==> src/rtl/riscv_mem_pkg.sv <==
// Shared types and helpers for the data-side memory alignment logic.
package riscv_mem_pkg;

   localparam int unsigned XLEN = 32;

   typedef enum logic [1:0] {
      MEM_BYTE = 2'b00,
      MEM_HALF = 2'b01,
      MEM_WORD = 2'b10
   } mem_size_t;

   typedef enum logic {
      IDLE      = 1'b0,
      RMW_WRITE = 1'b1
   } dmem_state_t;

   // Map the raw 2-bit size field onto the enum; the unused code 2'b11 acts as a word.
   function automatic mem_size_t decode_size(input logic [1:0] raw);
      mem_size_t s;
      case (raw)
         2'b00:   s = MEM_BYTE;
         2'b01:   s = MEM_HALF;
         default: s = MEM_WORD;
      endcase
      return s;
   endfunction

   // An access is misaligned when any address bit below its natural size is set.
   function automatic logic is_misaligned(input mem_size_t size, input logic [1:0] offset);
      logic r;
      case (size)
         MEM_BYTE: r = 1'b0;
         MEM_HALF: r = offset[0];
         default:  r = (offset != 2'b00);
      endcase
      return r;
   endfunction

   // Clear the address bits below the access size so lane selection is always aligned.
   function automatic logic [1:0] force_align(input mem_size_t size, input logic [1:0] offset);
      logic [1:0] r;
      case (size)
         MEM_BYTE: r = offset;
         MEM_HALF: r = {offset[1], 1'b0};
         default:  r = 2'b00;
      endcase
      return r;
   endfunction

endpackage

==> src/rtl/riscv_load_extract.sv <==
// Combinational lane extraction with sign/zero extension for sub-word loads.
module riscv_load_extract
   import riscv_mem_pkg::*;
(
   input  logic [XLEN-1:0] data,
   input  logic [1:0]      offset,
   input  mem_size_t       size,
   input  logic            zero_ext,
   output logic [XLEN-1:0] result
);

   logic [7:0]  byte_lane;
   logic [15:0] half_lane;

   // Select the addressed lane and extend it to a full word.
   always_comb begin
      byte_lane = data[7:0];
      half_lane = data[15:0];
      result    = data;
      case (offset)
         2'b00:   byte_lane = data[7:0];
         2'b01:   byte_lane = data[15:8];
         2'b10:   byte_lane = data[23:16];
         default: byte_lane = data[31:24];
      endcase
      half_lane = offset[1] ? data[31:16] : data[15:0];
      case (size)
         MEM_BYTE: result = {{24{byte_lane[7] & ~zero_ext}}, byte_lane};
         MEM_HALF: result = {{16{half_lane[15] & ~zero_ext}}, half_lane};
         default:  result = data;
      endcase
   end

endmodule

==> src/rtl/riscv_dmem_align.sv <==
// Byte/half/word adapter between the processor data port and a word-only memory.
// Sub-word stores are a two-cycle read-modify-write; loads are extracted one cycle later.
module riscv_dmem_align
   import riscv_mem_pkg::*;
#(
   parameter bit CHECK_ALIGNMENT = 1'b1
) (
   input  logic            clk,
   input  logic            rst,
   input  logic [XLEN-1:0] cpu_addr,
   input  logic            cpu_read,
   input  logic            cpu_write,
   input  logic [1:0]      cpu_size,
   input  logic            cpu_unsigned,
   input  logic [XLEN-1:0] cpu_wdata,
   output logic [XLEN-1:0] cpu_rdata,
   output logic            stall,
   output logic            misaligned,
   output logic [XLEN-1:0] mem_addr,
   output logic            mem_write,
   output logic [XLEN-1:0] mem_wdata,
   input  logic [XLEN-1:0] mem_rdata
);

   dmem_state_t state;

   // Store capture for the write half of the read-modify-write.
   logic [XLEN-3:0] cap_waddr;
   logic [1:0]      cap_off;
   mem_size_t       cap_size;
   logic [15:0]     cap_wdata;

   // Load controls, applied to the memory data returned one cycle later.
   logic [1:0]      ld_off;
   mem_size_t       ld_size;
   logic            ld_unsigned;

   mem_size_t       req_size;
   logic [1:0]      req_off;
   logic            req_mis;
   logic            sub_store;

   // Replace the addressed byte or halfword of a memory word with new store data.
   function automatic logic [XLEN-1:0] merge_lanes(input logic [XLEN-1:0] old,
                                                   input logic [15:0] data,
                                                   input logic [1:0] off,
                                                   input mem_size_t size);
      logic [XLEN-1:0] w;
      w = old;
      if (size == MEM_BYTE) begin
         case (off)
            2'b00:   w[7:0]   = data[7:0];
            2'b01:   w[15:8]  = data[7:0];
            2'b10:   w[23:16] = data[7:0];
            default: w[31:24] = data[7:0];
         endcase
      end else if (off[1]) begin
         w[31:16] = data;
      end else begin
         w[15:0] = data;
      end
      return w;
   endfunction

   // Decode the incoming request: normalised size, aligned offset, error flag.
   always_comb begin
      req_size  = decode_size(cpu_size);
      req_off   = force_align(req_size, cpu_addr[1:0]);
      req_mis   = CHECK_ALIGNMENT && (cpu_read || cpu_write)
                  && is_misaligned(req_size, cpu_addr[1:0]);
      sub_store = cpu_write && !req_mis && (req_size != MEM_WORD);
   end

   // State register plus store/load capture registers.
   always_ff @(posedge clk) begin
      if (rst) begin
         state       <= IDLE;
         cap_waddr   <= '0;
         cap_off     <= 2'b00;
         cap_size    <= MEM_BYTE;
         cap_wdata   <= 16'h0000;
         ld_off      <= 2'b00;
         ld_size     <= MEM_BYTE;
         ld_unsigned <= 1'b0;
      end else begin
         case (state)
            IDLE: begin
               if (sub_store) begin
                  state     <= RMW_WRITE;
                  cap_waddr <= cpu_addr[XLEN-1:2];
                  cap_off   <= req_off;
                  cap_size  <= req_size;
                  cap_wdata <= cpu_wdata[15:0];
               end else if (cpu_read && !req_mis) begin
                  ld_off      <= req_off;
                  ld_size     <= req_size;
                  ld_unsigned <= cpu_unsigned;
               end
            end
            default: state <= IDLE;
         endcase
      end
   end

   // Memory-side outputs; reset blocks any write in the same cycle.
   always_comb begin
      mem_addr   = {cpu_addr[XLEN-1:2], 2'b00};
      mem_write  = 1'b0;
      mem_wdata  = cpu_wdata;
      stall      = 1'b0;
      misaligned = 1'b0;
      case (state)
         IDLE: begin
            misaligned = req_mis;
            if (sub_store) begin
               stall = 1'b1;
            end else if (cpu_write && !req_mis) begin
               mem_write = !rst;
            end
         end
         default: begin
            mem_addr  = {cap_waddr, 2'b00};
            mem_write = !rst;
            mem_wdata = merge_lanes(mem_rdata, cap_wdata, cap_off, cap_size);
         end
      endcase
   end

   riscv_load_extract u_extract (
      .data     (mem_rdata),
      .offset   (ld_off),
      .size     (ld_size),
      .zero_ext (ld_unsigned),
      .result   (cpu_rdata)
   );

endmodule

==> config.mk <==
export PLATFORM = asap7
export DESIGN_NAME = riscv_dmem_align
export DESIGN_NICKNAME = d
export VERILOG_FILES = /design/src/rtl/riscv_mem_pkg.sv /design/src/rtl/riscv_load_extract.sv /design/src/rtl/riscv_dmem_align.sv
export SDC_FILE = /design/constraint.sdc
export NUM_CORES = 1
export LEC_CHECK = 0
export ABC_AREA = 1
export BUFFER_PORTS_ARGS = -buffer_cell BUFx2_ASAP7_75t_R
export CAP_MARGIN = 20
export CORE_MARGIN = 1
export CORE_UTILIZATION = 55
export CORNER = TC
export CTS_BUF_LIST = BUFx8_ASAP7_75t_R
export DETAILED_ROUTE_END_ITERATION = 7
export PLACE_DENSITY = 0.93
export SLEW_MARGIN = 25
export SYNTH_ARGS = -nofsm -noshare
export SYNTH_HDL_FRONTEND = slang
export SYNTH_HIERARCHICAL = 1
export SYNTH_MINIMUM_KEEP_SIZE = 0
export SYNTH_SLANG_ARGS = --single-unit
==> constraint.sdc <==
# times in ps, capacitances in fF
create_clock -name clk -period 360 [get_ports clk]
set_input_delay 36 -clock clk [delete_from_list [all_inputs] [get_ports clk]]
set_output_delay 36 -clock clk [all_outputs]
set_load 10 [all_outputs]
# Yosys cells after proc, flatten, opt, wreduce, memory -nomap -nowiden

Cells that the tools add are included.

Bits of input ports: 103
Bits in registers: 56

Bitwise gates (word level): 5
Mux-type cells: 21
Reductions and logical operators: 17
Eq/ne operators: 8

Operators by type and width:

| kind                                                             | number |
|---|---|
| 32-bit 2-to-1 mux                                                | 3 |
| 32-bit case mux with 2 select lines                              | 1 |
| 16-bit 2-to-1 mux                                                | 3 |
| 8-bit 2-to-1 mux                                                 | 4 |
| 8-bit case mux with 3 select lines                               | 1 |
| 2-bit zero test                                                  | 6 |
| 2-bit by 1-bit == test with 1-bit output (second input constant) | 5 |
| 2-bit case mux with 2 select lines                               | 2 |
| 1-bit 2-to-1 mux                                                 | 6 |
| 2-bit == test (second input constant)                            | 2 |
| 1-bit logical AND                                                | 4 |
| 1-bit NOT                                                        | 3 |
| 3-bit AND reduction                                              | 1 |
| 3-bit OR reduction                                               | 1 |
| 1-bit AND                                                        | 2 |
| 1-bit zero test                                                  | 2 |
| 2-bit != test (second input constant)                            | 1 |
| 1-bit case mux with 2 select lines                               | 1 |
| 2-bit AND reduction                                              | 1 |
| 2-bit nonzero test                                               | 1 |
| 1-bit logical OR                                                 | 1 |

# Depth between registers and ports, before layout

Gate-level depths: netlist (run 1).

Depth in word-level cells: 10
Gate-level depth with buffers: 8
Gate-level depth less buffers: 6

# Modules after synthesis

The synthesis (run 1) kept the hierarchy.

By module, submodules not included:

| module             | cells each | times used | area each (sq um) |
|---|---|---|---|
| riscv_dmem_align   | 655        | 1          | 73.600 |
| riscv_load_extract | 155        | 1          | 16.023 |

# Worst setup path after synthesis (run 1)

Ideal clock, no wire load.

Path kind: register to output
From: register ld_off[1]
To: output port cpu_rdata[21]
Path slack: 57.7 ps
Data required time: 324.0 ps
Cell stages (with the launch flop): 8
Data arrival time: 266.3 ps
Path through: DFFHQNx1 INVx1 BUFx12f OAI21x1 NAND3x1 AOI21x1 BUFx6f OAI21x1

Longest elaborated chain between the ends: 4
Elaborated cells between the ends (all ways): 8
Those cells by class: eq/ne: 2; mux: 3; bitwise: 2; reduce/logical: 1

Ends and longest elaborated chain:

| item                                        | line                     | source |
|---|---|---|
| start: declaration                          | riscv_dmem_align.sv:34   | `logic [1:0] ld_off;` |
| start signal: assignment                    | riscv_dmem_align.sv:95   | `ld_off <= req_off;` |
| 2-bit == test, or another cell as far along | riscv_load_extract.sv:20 | `case (offset)` |
| 8-bit case mux with 3 select lines          | riscv_load_extract.sv:20 |  |
| 1-bit AND                                   | riscv_load_extract.sv:28 | `MEM_BYTE: result = {{24{byte_lane[7] & ~zero_ext}}, byte_lane};` |
| 32-bit case mux with 2 select lines (*)     | riscv_load_extract.sv:27 | `case (size)` |
| end: declaration                            | riscv_dmem_align.sv:16   | `output logic [XLEN-1:0] cpu_rdata,` |

Mark *: on every way between the ends. The rest lies on a longest branch, timed or not.

# Final worst setup path (run 1)

From: register ld_off[1]
To: output port cpu_rdata[22]

The elaborated chain is that of the path after synthesis.

==> results of run 1 <==
-- logic make-up after synthesis --
logic type                share of synthesized area [%]
DFF                                                18.2
xor gates and xnor gates                          0.179
buffers and inverters                              10.3
and+or+nand+nor                                    25.8
other                                            0.0488
AOI/OAI and AO/OA                                  45.4
-- worst max path at each step --
stage / endpoint / depth (start not counted)
5_1_grt: cpu_rdata[22] / 8
2_1_floorplan: cpu_rdata[21] / 7
3_5_place_dp: cpu_rdata[22] / 8
4_1_cts: misaligned / 3
6_report: cpu_rdata[22] / 9
3_3_place_gp: cpu_rdata[25] / 8
-- per-stage QoR --
step	hold WS, ps	TNS (ps)
after global routing	3.53	-2.23
after floorplan	40.4	0
after detailed placement	53.4	0
after global placement	52.4	0
after CTS	5.13	0
final	5.17	0
-- Yosys cell counts (3+ instances only) --
master,number
NOR2x1_ASAP7_75t_R,108
NAND2x1_ASAP7_75t_R,58
DFFHQNx1_ASAP7_75t_R,56
AOI211x1_ASAP7_75t_R,5
AO21x1_ASAP7_75t_R,86
AOI22x1_ASAP7_75t_R,8
INVx1_ASAP7_75t_R,76
OAI21x1_ASAP7_75t_R,138
OR3x1_ASAP7_75t_R,9
BUFx2_ASAP7_75t_R,56
INVx2_ASAP7_75t_R,3
NAND3x1_ASAP7_75t_R,30
OA21x2_ASAP7_75t_R,57
AOI21x1_ASAP7_75t_R,73
OA22x2_ASAP7_75t_R,4
NOR2x2_ASAP7_75t_R,4
BUFx3_ASAP7_75t_R,6
NAND2x2_ASAP7_75t_R,5
AND2x2_ASAP7_75t_R,11
BUFx6f_ASAP7_75t_R,4
AND3x1_ASAP7_75t_R,4
-- registers in the layout, indices dropped and copies added, names as in the netlist --
name / cells
ld_off: 2
cap_wdata: 16
cap_size: 2
ld_size: 2
cap_off: 2
state: 1
cap_waddr: 30
ld_unsigned: 1
-- final cells by class --
type / count / area (sq um)
tie: 2 / 0.0875
timing repair buffer: 223 / 17.8
tap: 92 / 2.68
sequential: 56 / 16.4
clock inverter: 3 / 0.175
clock buffer: 5 / 0.875
multi-input combinational: 604 / 64.2
fill: 769 / 51.8
inverter: 80 / 3.67
-- worst register-to-register path, stage delays in order, from the launching register on --
cell and delay [ps]:
DFFHQNx3_ASAP7_75t_R 77, BUFx10_ASAP7_75t_R 42, NAND2x1_ASAP7_75t_R 80, AO21x1_ASAP7_75t_R 48
OAI21x1_ASAP7_75t_R 20, AOI21x1_ASAP7_75t_R 14
-- per-layer routing --
metal	GRT usage, %	wire length (microns)	vias to the layer above	part of all wire, %
M6	0	0	0	0
M7	0	0	-	0
M3	23.6	1030	609	47
M5	3.90	118	0	5.3
M4	4.63	330	111	15
M2	26.9	731	4053	33
M1	-	-	3036	-
-- timing repair --
item | CTS | global route
gates resized for setup | 23 | 5
endpoints found under the hold margin | 0 | 0
pin swaps | 1 | 1
setup buffers | 1 | 3
setup endpoints to repair | 31 | 54
hold buffers | 0 | 0
-- power by group through the flow --
stage          combinational [mW]  sequential [mW]  clock, mW
2_1_floorplan               0.270            0.208          0
3_3_place_gp                0.342            0.209          0
3_5_place_dp                0.345            0.210          0
4_1_cts                     0.350            0.203      0.112
5_1_grt                     0.362            0.203      0.117
6_report                    0.351            0.203      0.111
==> results.toml, run 1 <==
[global_routing]
grt_pass1_vias = 7104
grt_use_total_pct = 12.1
grt_first_pass_wirelength_microns = 3430
largest_net_degree_at_the_start_of_global_routing = 93
overflow = 0

[critical_path]
critPathBufInv = 5
worstPathCellList = "INVx2 > BUFx10 > NAND2x2 > OAI21x1 > INVx2 > AOI21x1 > BUFx6f > OAI21x1 > BUFx3"
critPathArrivalTime_ps = 319
critical_path.max_fanout = 27
endpoint_kind_of_the_worst_setup_timing_path = "primary output"
worstSetupPathType = "reg -> out"
cp_top_family = "buffers and inverters"
cpMaxStageDelayCell = "DFFHQNx1_ASAP7_75t_R"
slowest_delay_ps = 56
ff2ff_path_depth = 5
worst_r2r_startpoint = "state"
cp_data_required_time_ps = 324
timing.rr.end = "ld_off[1]"
critical_path.startpoint_type = "flop"
worstSetupStartpoint = "ld_off[1]"
timing.reg2reg.setup_slack_ps = 63

[logic_synthesis]
synth.top_cells.by_area = "DFFHQNx1_ASAP7_75t_R (18%), OAI21x1_ASAP7_75t_R (18%), NOR2x1_ASAP7_75t_R (11%), AOI21x1_ASAP7_75t_R (9.5%), AO21x1_ASAP7_75t_R (8.4%)"
ys_seq_elements = 56
synth_flop_cell = "DFFHQNx1_ASAP7_75t_R"
synth_top_cell_area_share_pct = 18.2
syn-mean-instance-area_sq_um = 0.111
number_of_unique_standard_cell_types_used_by_synthesis = 30
ys_warn_count = 33
synthArstFlopShare_pct = 0
netlist_area_before_placement_sq_um = 89.6
yosysSeqAreaShare_pct = 18.2
synth_top_area_cell = "DFFHQNx1_ASAP7_75t_R"
syn-instance-count = 810

[cts]
clock_path_buffers = 2
clk_transition_reported_paths_ps = 20
root_buffer = "BUFx8_ASAP7_75t_R"
tritoncts.num_buffers = 5
sink_count_of_the_clock_tree = 56
h-tree-depth = 2
clock_latency_ps = 49
cts_tree = "built"

[cells_and_area]
fin_nets = 1075
finalInstanceArea_sq_um = 106
leading_cell_types_in_the_layout_fill_and_taps_excluded = "BUFx2_ASAP7_75t_R (183), OAI21x1_ASAP7_75t_R (138), NOR2x1_ASAP7_75t_R (107)"
syn_to_final_growth_pct = 18.0
layout.cells.most_common = "BUFx2_ASAP7_75t_R"
layout-drive-gt1-share_pct = 33.4
antenna_diode_count = 0
instances_no_fill = 1065
final_core_util_pct = 67.1

[placed_design]
hpwl_detailed_microns = 1740
dpl-instance-area_sq_um = 104
port-buffer-count = 199
dpl_worst_slack_ps = 12.6
gp_congestion = 0.610
place.detailed.instances = 1053

[die]
floorplan.rows = 46
core_area_sq_um = 158
chipHeight_microns = 14.8
chip_width_microns = 14.8
overall_die_area_sq_um = 218
initial_utilization_pct = 56.9
boundaryPins = 202

[power]
p_leak_nw = 92.7
switching_power_mw = 0.312
switching_part_of_the_total_power_pct = 46.9
totalPowerFinal_mw = 0.665
worst_ir_drop_vdd_mv = 2.21
power_frac_clock_pct = 16.7
power_per_cell_area_nw_per_um2 = 6280
power_frac_comb_pct = 52.8
seq_power_share_pct = 30.5
internal_power_mw = 0.353

[sta]
max_slew_violation_count = 0
finalHoldViolations = 0
max_slew.worst_pin.slew_ps = 205
relSlewSlack_pct = 35.9
layout_setup_ws_ps = 4.85
fin_crit_ps = 355
period_share_pct = 98.7
finalSetupViolations = 0
final.setup_skew_ps = 1.88
fmaxAchievable_ghz = 2.82

[route]
firstDrtPassIters = 4
via_count = 7809
residual_drc = 0
final_antenna_net_count = 0
avgViaCountPerCell = 7.33
detail_route.iter0.violations = 206
route.final.wire_length_microns = 2210
routedWlPerCell_microns = 2.08

[worst_hold_path]
min-delay-start = "cpu_addr[10]"
hold-path-endpoint = "cap_waddr[8]"
class_of_the_worst_hold_path = "in -> reg"
whs_path_depth = 3

[run_status]
outcome = "finished, final reports clean"

[flow_run]
maxCapViolCount = 0
No activity file was read; power rests on OpenSTA's default activity.
==> run 2: changes to the inputs <==
--- a/config.mk
+++ b/config.mk
@@ -5,14 +5,14 @@
 export SDC_FILE = /design/constraint.sdc
 export NUM_CORES = 1
 export LEC_CHECK = 0
-export ABC_AREA = 1
 export BUFFER_PORTS_ARGS = -buffer_cell BUFx2_ASAP7_75t_R
 export CAP_MARGIN = 20
 export CORE_MARGIN = 1
-export CORE_UTILIZATION = 55
+export CORE_UTILIZATION = 53
 export CORNER = TC
 export CTS_BUF_LIST = BUFx8_ASAP7_75t_R
 export DETAILED_ROUTE_END_ITERATION = 7
+export GPL_ROUTABILITY_DRIVEN = 0
 export PLACE_DENSITY = 0.93
 export SLEW_MARGIN = 25
 export SYNTH_ARGS = -nofsm -noshare
==> run 2 against run 1 <==
Net effect: non-clock buffer count is 6 lower; fmax is 0.35% higher; sequential cell count did not move; synthesized cell count fell by 18%; count of clock-buffer cells in the layout rose by 1; total power about the same; wire length shrank 10%; first-iteration DRC count grew 49%; largest power group unchanged.
==> results.toml, run 2 <==
[route]
avgViaCountPerCell = 7.55
firstDrtPassIters = 5
via_count = 6907
detail_route.iter0.violations = 306
route.final.wire_length_microns = 1980
residual_drc = 0
final_antenna_net_count = 0
routedWlPerCell_microns = 2.17

[logic_synthesis]
synth_flop_cell = "DFFHQNx1_ASAP7_75t_R"
ys_warn_count = 33
synth.top_cells.by_area = "DFFHQNx1_ASAP7_75t_R (22%), OA211x2_ASAP7_75t_R (12%), NAND2x1_ASAP7_75t_R (11%), AO221x1_ASAP7_75t_R (7.0%), OA21x2_ASAP7_75t_R (6.3%)"
number_of_unique_standard_cell_types_used_by_synthesis = 30
syn-instance-count = 663
synth_top_cell_area_share_pct = 21.9
yosysSeqAreaShare_pct = 21.9
ys_seq_elements = 56
netlist_area_before_placement_sq_um = 74.5
syn-mean-instance-area_sq_um = 0.112
netlist_top_cells_count = "INVx1_ASAP7_75t_R (98), NAND2x1_ASAP7_75t_R (90), OA211x2_ASAP7_75t_R (77)"
post-synth-top-count-cell = "INVx1_ASAP7_75t_R"
synthArstFlopShare_pct = 0
synth_top_area_cell = "DFFHQNx1_ASAP7_75t_R"

[cts]
post-cts-setup-buffers = 0
sink_count_of_the_clock_tree = 56
clock_latency_ps = 49
cts_tree = "built"
tritoncts.num_buffers = 5
root_buffer = "BUFx8_ASAP7_75t_R"
h-tree-depth = 2
clk_transition_reported_paths_ps = 20
clock_path_buffers = 2

[power]
power_frac_clock_pct = 18.3
internal_power_mw = 0.378
power_frac_comb_pct = 50.7
switching_power_mw = 0.287
seq_power_share_pct = 31.0
worst_ir_drop_vdd_mv = 3.24
power_per_cell_area_nw_per_um2 = 7350
switching_part_of_the_total_power_pct = 43.2
p_leak_nw = 76.0

[cells_and_area]
largest_register = "cap_waddr"
antenna_diode_count = 0
largest_register_ffs = 30
reg.largest.list = "cap_waddr: 30 flops, cap_wdata: 16 flops"
layout.cells.most_common = "BUFx2_ASAP7_75t_R"
instances_no_fill = 915
syn_to_final_growth_pct = 21.5
fin_nets = 931
leading_cell_types_in_the_layout_fill_and_taps_excluded = "BUFx2_ASAP7_75t_R (174), INVx1_ASAP7_75t_R (94), NAND2x1_ASAP7_75t_R (89)"
layout-drive-gt1-share_pct = 49.1

[global_routing]
largest_net_degree_at_the_start_of_global_routing = 102
grt_first_pass_wirelength_microns = 3040
overflow = 0
grt_pass1_vias = 6077
grt_use_total_pct = 12.0

[critical_path]
cp_data_required_time_ps = 324
worstSetupStartpoint = "ld_off[0]"
timing.reg2reg.setup_slack_ps = 57
critPathArrivalTime_ps = 318
worst_r2r_startpoint = "state"
endpoint_kind_of_the_worst_setup_timing_path = "primary output"
critical_path.max_fanout = 7
worstSetupPathType = "reg -> out"
critical_path.startpoint_type = "flop"

[sta]
fin_crit_ps = 354
finalSetupViolations = 0
final.setup_skew_ps = 2.01
fmaxAchievable_ghz = 2.83
max_slew.worst_pin.slew_ps = 137
finalHoldViolations = 0
max_slew_violation_count = 0
finalSetupTns_ps = 0
layout_setup_ws_ps = 6.09
relSlewSlack_pct = 57.0
grt_setup_unrepaired = "false"
period_share_pct = 98.3

[die]
core_area_sq_um = 137
initial_utilization_pct = 54.2
overall_die_area_sq_um = 192
boundaryPins = 202
chipHeight_microns = 13.9
chip_width_microns = 13.9
floorplan.rows = 43

[run_status]
outcome = "finished, final reports clean"

[flow_run]
maxCapViolCount = 0

[placed_design]
hpwl_detailed_microns = 1510
dpl_worst_slack_ps = 34.1
place.detailed.instances = 904
port-buffer-count = 199

[worst_hold_path]
min-delay-start = "cpu_wdata[8]"
class_of_the_worst_hold_path = "in -> reg"
==> run 2: cell count changes after synthesis, moves of 36 or more <==
cell / before / now
AO21x1_ASAP7_75t_R: 86 / 40
AO221x1_ASAP7_75t_R: 0 / 36
AOI21x1_ASAP7_75t_R: 73 / 3
NOR2x1_ASAP7_75t_R: 108 / 17
OA211x2_ASAP7_75t_R: 1 / 77
OAI21x1_ASAP7_75t_R: 138 / 15
==> run 2: power groups by stage <==
stage                     Clock [mW]  Sequential (mW)  Combinational (mW)
after floorplan                    0            0.211               0.261
after global placement             0            0.213               0.326
after detailed placement           0            0.213               0.328
after CTS                      0.123            0.206               0.331
after global routing           0.128            0.207               0.346
final                          0.122            0.206               0.337
==> run 2: final timing paths <==
kind | end | cells past startpoint
worst min-delay path | cap_wdata[8] | 2
worst max register to register | ld_unsigned | 5
worst min register to register | ld_size[0] | 2
worst max-delay path | cpu_rdata[16] | 6
==> run 2: cells by family after synthesis <==
| group | after synthesis | synth area share, % |
|---|---|---|
| other cells | 1 | 0.0587 |
| simple gates | 178 | 21.1 |
| buf+inv | 163 | 13.1 |
| flops | 56 | 21.9 |
| compound gates | 265 | 43.8 |
==> run 2: cell type report <==
cell class / instances / area, sq um
fillers: 695 / 46.8
tie cells: 2 / 0.0875
repair buffers: 217 / 16.9
well taps: 86 / 2.51
multi-input cells: 446 / 48.9
clock inverters: 2 / 0.175
inverters: 100 / 4.51
flip-flops and latches: 56 / 16.4
clock buffers: 6 / 1.05
==> run 2: layer usage <==
metal	wire length (microns)	track usage [%]	vias up
M3	902	23.4	620
M6	0	0	0
M1	-	-	2669
M7	0	0	-
M5	81	2.83	0
M4	354	5.60	93
M2	644	26.9	3525
==> run 2: worst max-delay path, stage by stage, from the launching register on <==
cell and delay (ps):
DFFHQNx1_ASAP7_75t_R 59, INVx2_ASAP7_75t_R 19, BUFx3_ASAP7_75t_R 28, OR3x1_ASAP7_75t_R 41
OA211x2_ASAP7_75t_R 50, AO221x1_ASAP7_75t_R 33, BUFx2_ASAP7_75t_R 36
==> run 2: repair_timing <==
action	4_1_cts	5_1_grt
gates resized for setup	8	32
pin swaps	2	0
cloned	3	0
hold buffers	0	0
setup endpoints to repair	43	42
==> run 2: per-stage QoR <==
stage	util (%)	cell area, sq um	hold WS, ps	power (mW)
after global routing	65.9	90.5	15.3	0.681
final	65.9	90.5	18.4	0.665
after detailed placement	64.2	88.1	66.3	0.541
after floorplan	-	74.5	49.2	0.472
after CTS	65.5	90.0	17.2	0.659
after global placement	64.2	88.1	64.4	0.539
==> run 3: changes to the inputs <==
--- a/config.mk
+++ b/config.mk
@@ -14,6 +14,7 @@
 export DETAILED_ROUTE_END_ITERATION = 7
 export GPL_ROUTABILITY_DRIVEN = 0
 export PLACE_DENSITY = 0.93
+export SETUP_SLACK_MARGIN = 10.0
 export SLEW_MARGIN = 25
 export SYNTH_ARGS = -nofsm -noshare
 export SYNTH_HDL_FRONTEND = slang
==> run 3 against run 2 <==
Net effect: non-clock buffer count rose by 1; register-to-register slack improved by 14 ps; combinational power rose by 1%; die area did not move; count of clock-buffer cells in the layout did not move; via count rose by 0.71%; total power rose by 0.67%; cell area rose by 0.87%; clock skew rose by 0.23 ps; first-iteration DRC count rose by 4.9%; critical path type unchanged; largest power group unchanged; highest routed layer unchanged.
==> results.toml, run 3 (same netlist as run 2, synthesis figures left out) <==
[run_status]
outcome = "finished, final reports clean"

[critical_path]
timing.rr.end = "ld_unsigned"
critical_path.max_fanout = 36
cp_data_required_time_ps = 324
critical_path.startpoint_type = "flop"
timing.reg2reg.setup_slack_ps = 71
slowest_delay_ps = 62
cpMaxStageDelayCell = "DFFHQNx1_ASAP7_75t_R"
worst_r2r_startpoint = "state"
critPathArrivalTime_ps = 308
ff2ff_path_depth = 5
worstSetupPathType = "reg -> out"
endpoint_kind_of_the_worst_setup_timing_path = "primary output"
worstPathCellList = "BUFx10 > OR2x2 > OA211x2 > AOI211x1 > AO21x1 > BUFx2"

[sta]
final.setup_skew_ps = 2.24
grt_setup_unrepaired = "false"
max_slew_violation_count = 0
finalSetupTns_ps = 0
period_share_pct = 95.4
fmaxAchievable_ghz = 2.91
max_slew.worst_pin.slew_ps = 119
fin_crit_ps = 344
finalHoldViolations = 0
finalSetupViolations = 0
relSlewSlack_pct = 62.9
final.hold.worst_slack_ps = 17.4

[placed_design]
port-buffer-count = 199
dpl-instance-area_sq_um = 88.1
hpwl_detailed_microns = 1510

[cts]
cts_tree = "built"
tritoncts.num_buffers = 5
clk_transition_reported_paths_ps = 21
clock_path_buffers = 2
sink_count_of_the_clock_tree = 56
cts.hold.buffers_added = 0
root_buffer = "BUFx8_ASAP7_75t_R"
h-tree-depth = 2
clock_latency_ps = 49

[global_routing]
largest_net_degree_at_the_start_of_global_routing = 102
grt.m3_usage_pct = 23.4
overflow = 0
grt_pass1_vias = 6062
grt_first_pass_wirelength_microns = 3050
grt.m2_usage_pct = 26.9
use_m4_pct = 5.66
grt_use_total_pct = 12.0
grt_busiest_layer = "M2"

[die]
core_area_sq_um = 137
chipHeight_microns = 13.9
initial_utilization_pct = 54.2
floorplan.rows = 43
chip_width_microns = 13.9
overall_die_area_sq_um = 192
boundaryPins = 202

[route]
via_count = 6956
residual_drc = 0
route.final.wire_length_microns = 1990
detail_route.iter0.violations = 321
routedWlPerCell_microns = 2.17
avgViaCountPerCell = 7.59
firstDrtPassIters = 4
final_antenna_net_count = 0

[worst_hold_path]
min-delay-start = "cpu_wdata[8]"
hold-path-endpoint = "cap_wdata[8]"
class_of_the_worst_hold_path = "in -> reg"
whs_path_depth = 2

[cells_and_area]
layout.cells.most_common = "BUFx2_ASAP7_75t_R"
antenna_diode_count = 0
finalInstanceArea_sq_um = 91.3
reg.largest.list = "cap_waddr: 30 flops, cap_wdata: 16 flops"
layout-drive-gt1-share_pct = 49.4
syn_to_final_growth_pct = 22.6
leading_cell_types_in_the_layout_fill_and_taps_excluded = "BUFx2_ASAP7_75t_R (166), INVx1_ASAP7_75t_R (92), NAND2x1_ASAP7_75t_R (89)"
largest_register_ffs = 30
largest_register = "cap_waddr"
final_core_util_pct = 66.5
fin_nets = 932

[power]
worst_ir_drop_vdd_mv = 3.23
power_per_cell_area_nw_per_um2 = 7330
p_leak_nw = 78.0

[flow_run]
maxCapViolCount = 0
[run 3: area by class of cell]
| cell class | instances | area [sq um] |
|---|---|---|
| clock inverter | 2 | 0.175 |
| clock buffer | 6 | 1.05 |
| tap | 86 | 2.51 |
| tie | 2 | 0.0875 |
| timing repair buffer | 218 | 17.6 |
| fill | 682 | 46.0 |
| sequential | 56 | 16.4 |
| inverter | 100 | 4.53 |
| multi-input combinational | 446 | 48.9 |
[run 3: power breakdown]
part           switching (mW)  internal (mW)
Combinational           0.218          0.123
Sequential            0.00785          0.198
Clock                  0.0622         0.0599
[run 3: through the flow]
step / instances / setup slack [ps] / power (mW)
after floorplan: 664 / 44.1 / 0.472
after global placement: 904 / 39.2 / 0.539
after detailed placement: 904 / 34.1 / 0.541
after CTS: 915 / 3.69 / 0.665
after global routing: 916 / 10.2 / 0.685
final: 916 / 16.5 / 0.669
[run 3: worst max-delay path by stage]
stage,from,end,depth (start not counted)
final,cap_off[1],mem_wdata[28],6
after global routing,cap_off[1],mem_wdata[28],6
after CTS,ld_off[0],cpu_rdata[12],6
after floorplan,ld_size[1],cpu_rdata[10],7
after detailed placement,ld_off[0],cpu_rdata[12],6
after global placement,ld_off[1],cpu_rdata[20],7
[run 3: routing by layer]
metal / part of all wire (%) / vias up / wire length (microns)
M1: - / 2671 / -
M2: 32 / 3539 / 637
M3: 46 / 657 / 912
M4: 18 / 89 / 361
M5: 4.0 / 0 / 80
M6: 0 / 0 / 0
M7: 0 / - / 0
[run 3: critical path, delay by kind of cell (launching register included)]
kind            cells  cell delay, ps
simple gates        1              41
compound gates      3              73
flops               1              62
buf+inv             2              75
[run 3: timing repair]
action | in CTS | in global routing
gates resized for setup | 39 | 29
setup buffers | 0 | 1
cloned | 3 | 0
pin swaps | 3 | 4
endpoints found under the setup margin | 60 | 59
endpoints found under the hold margin | 0 | 0
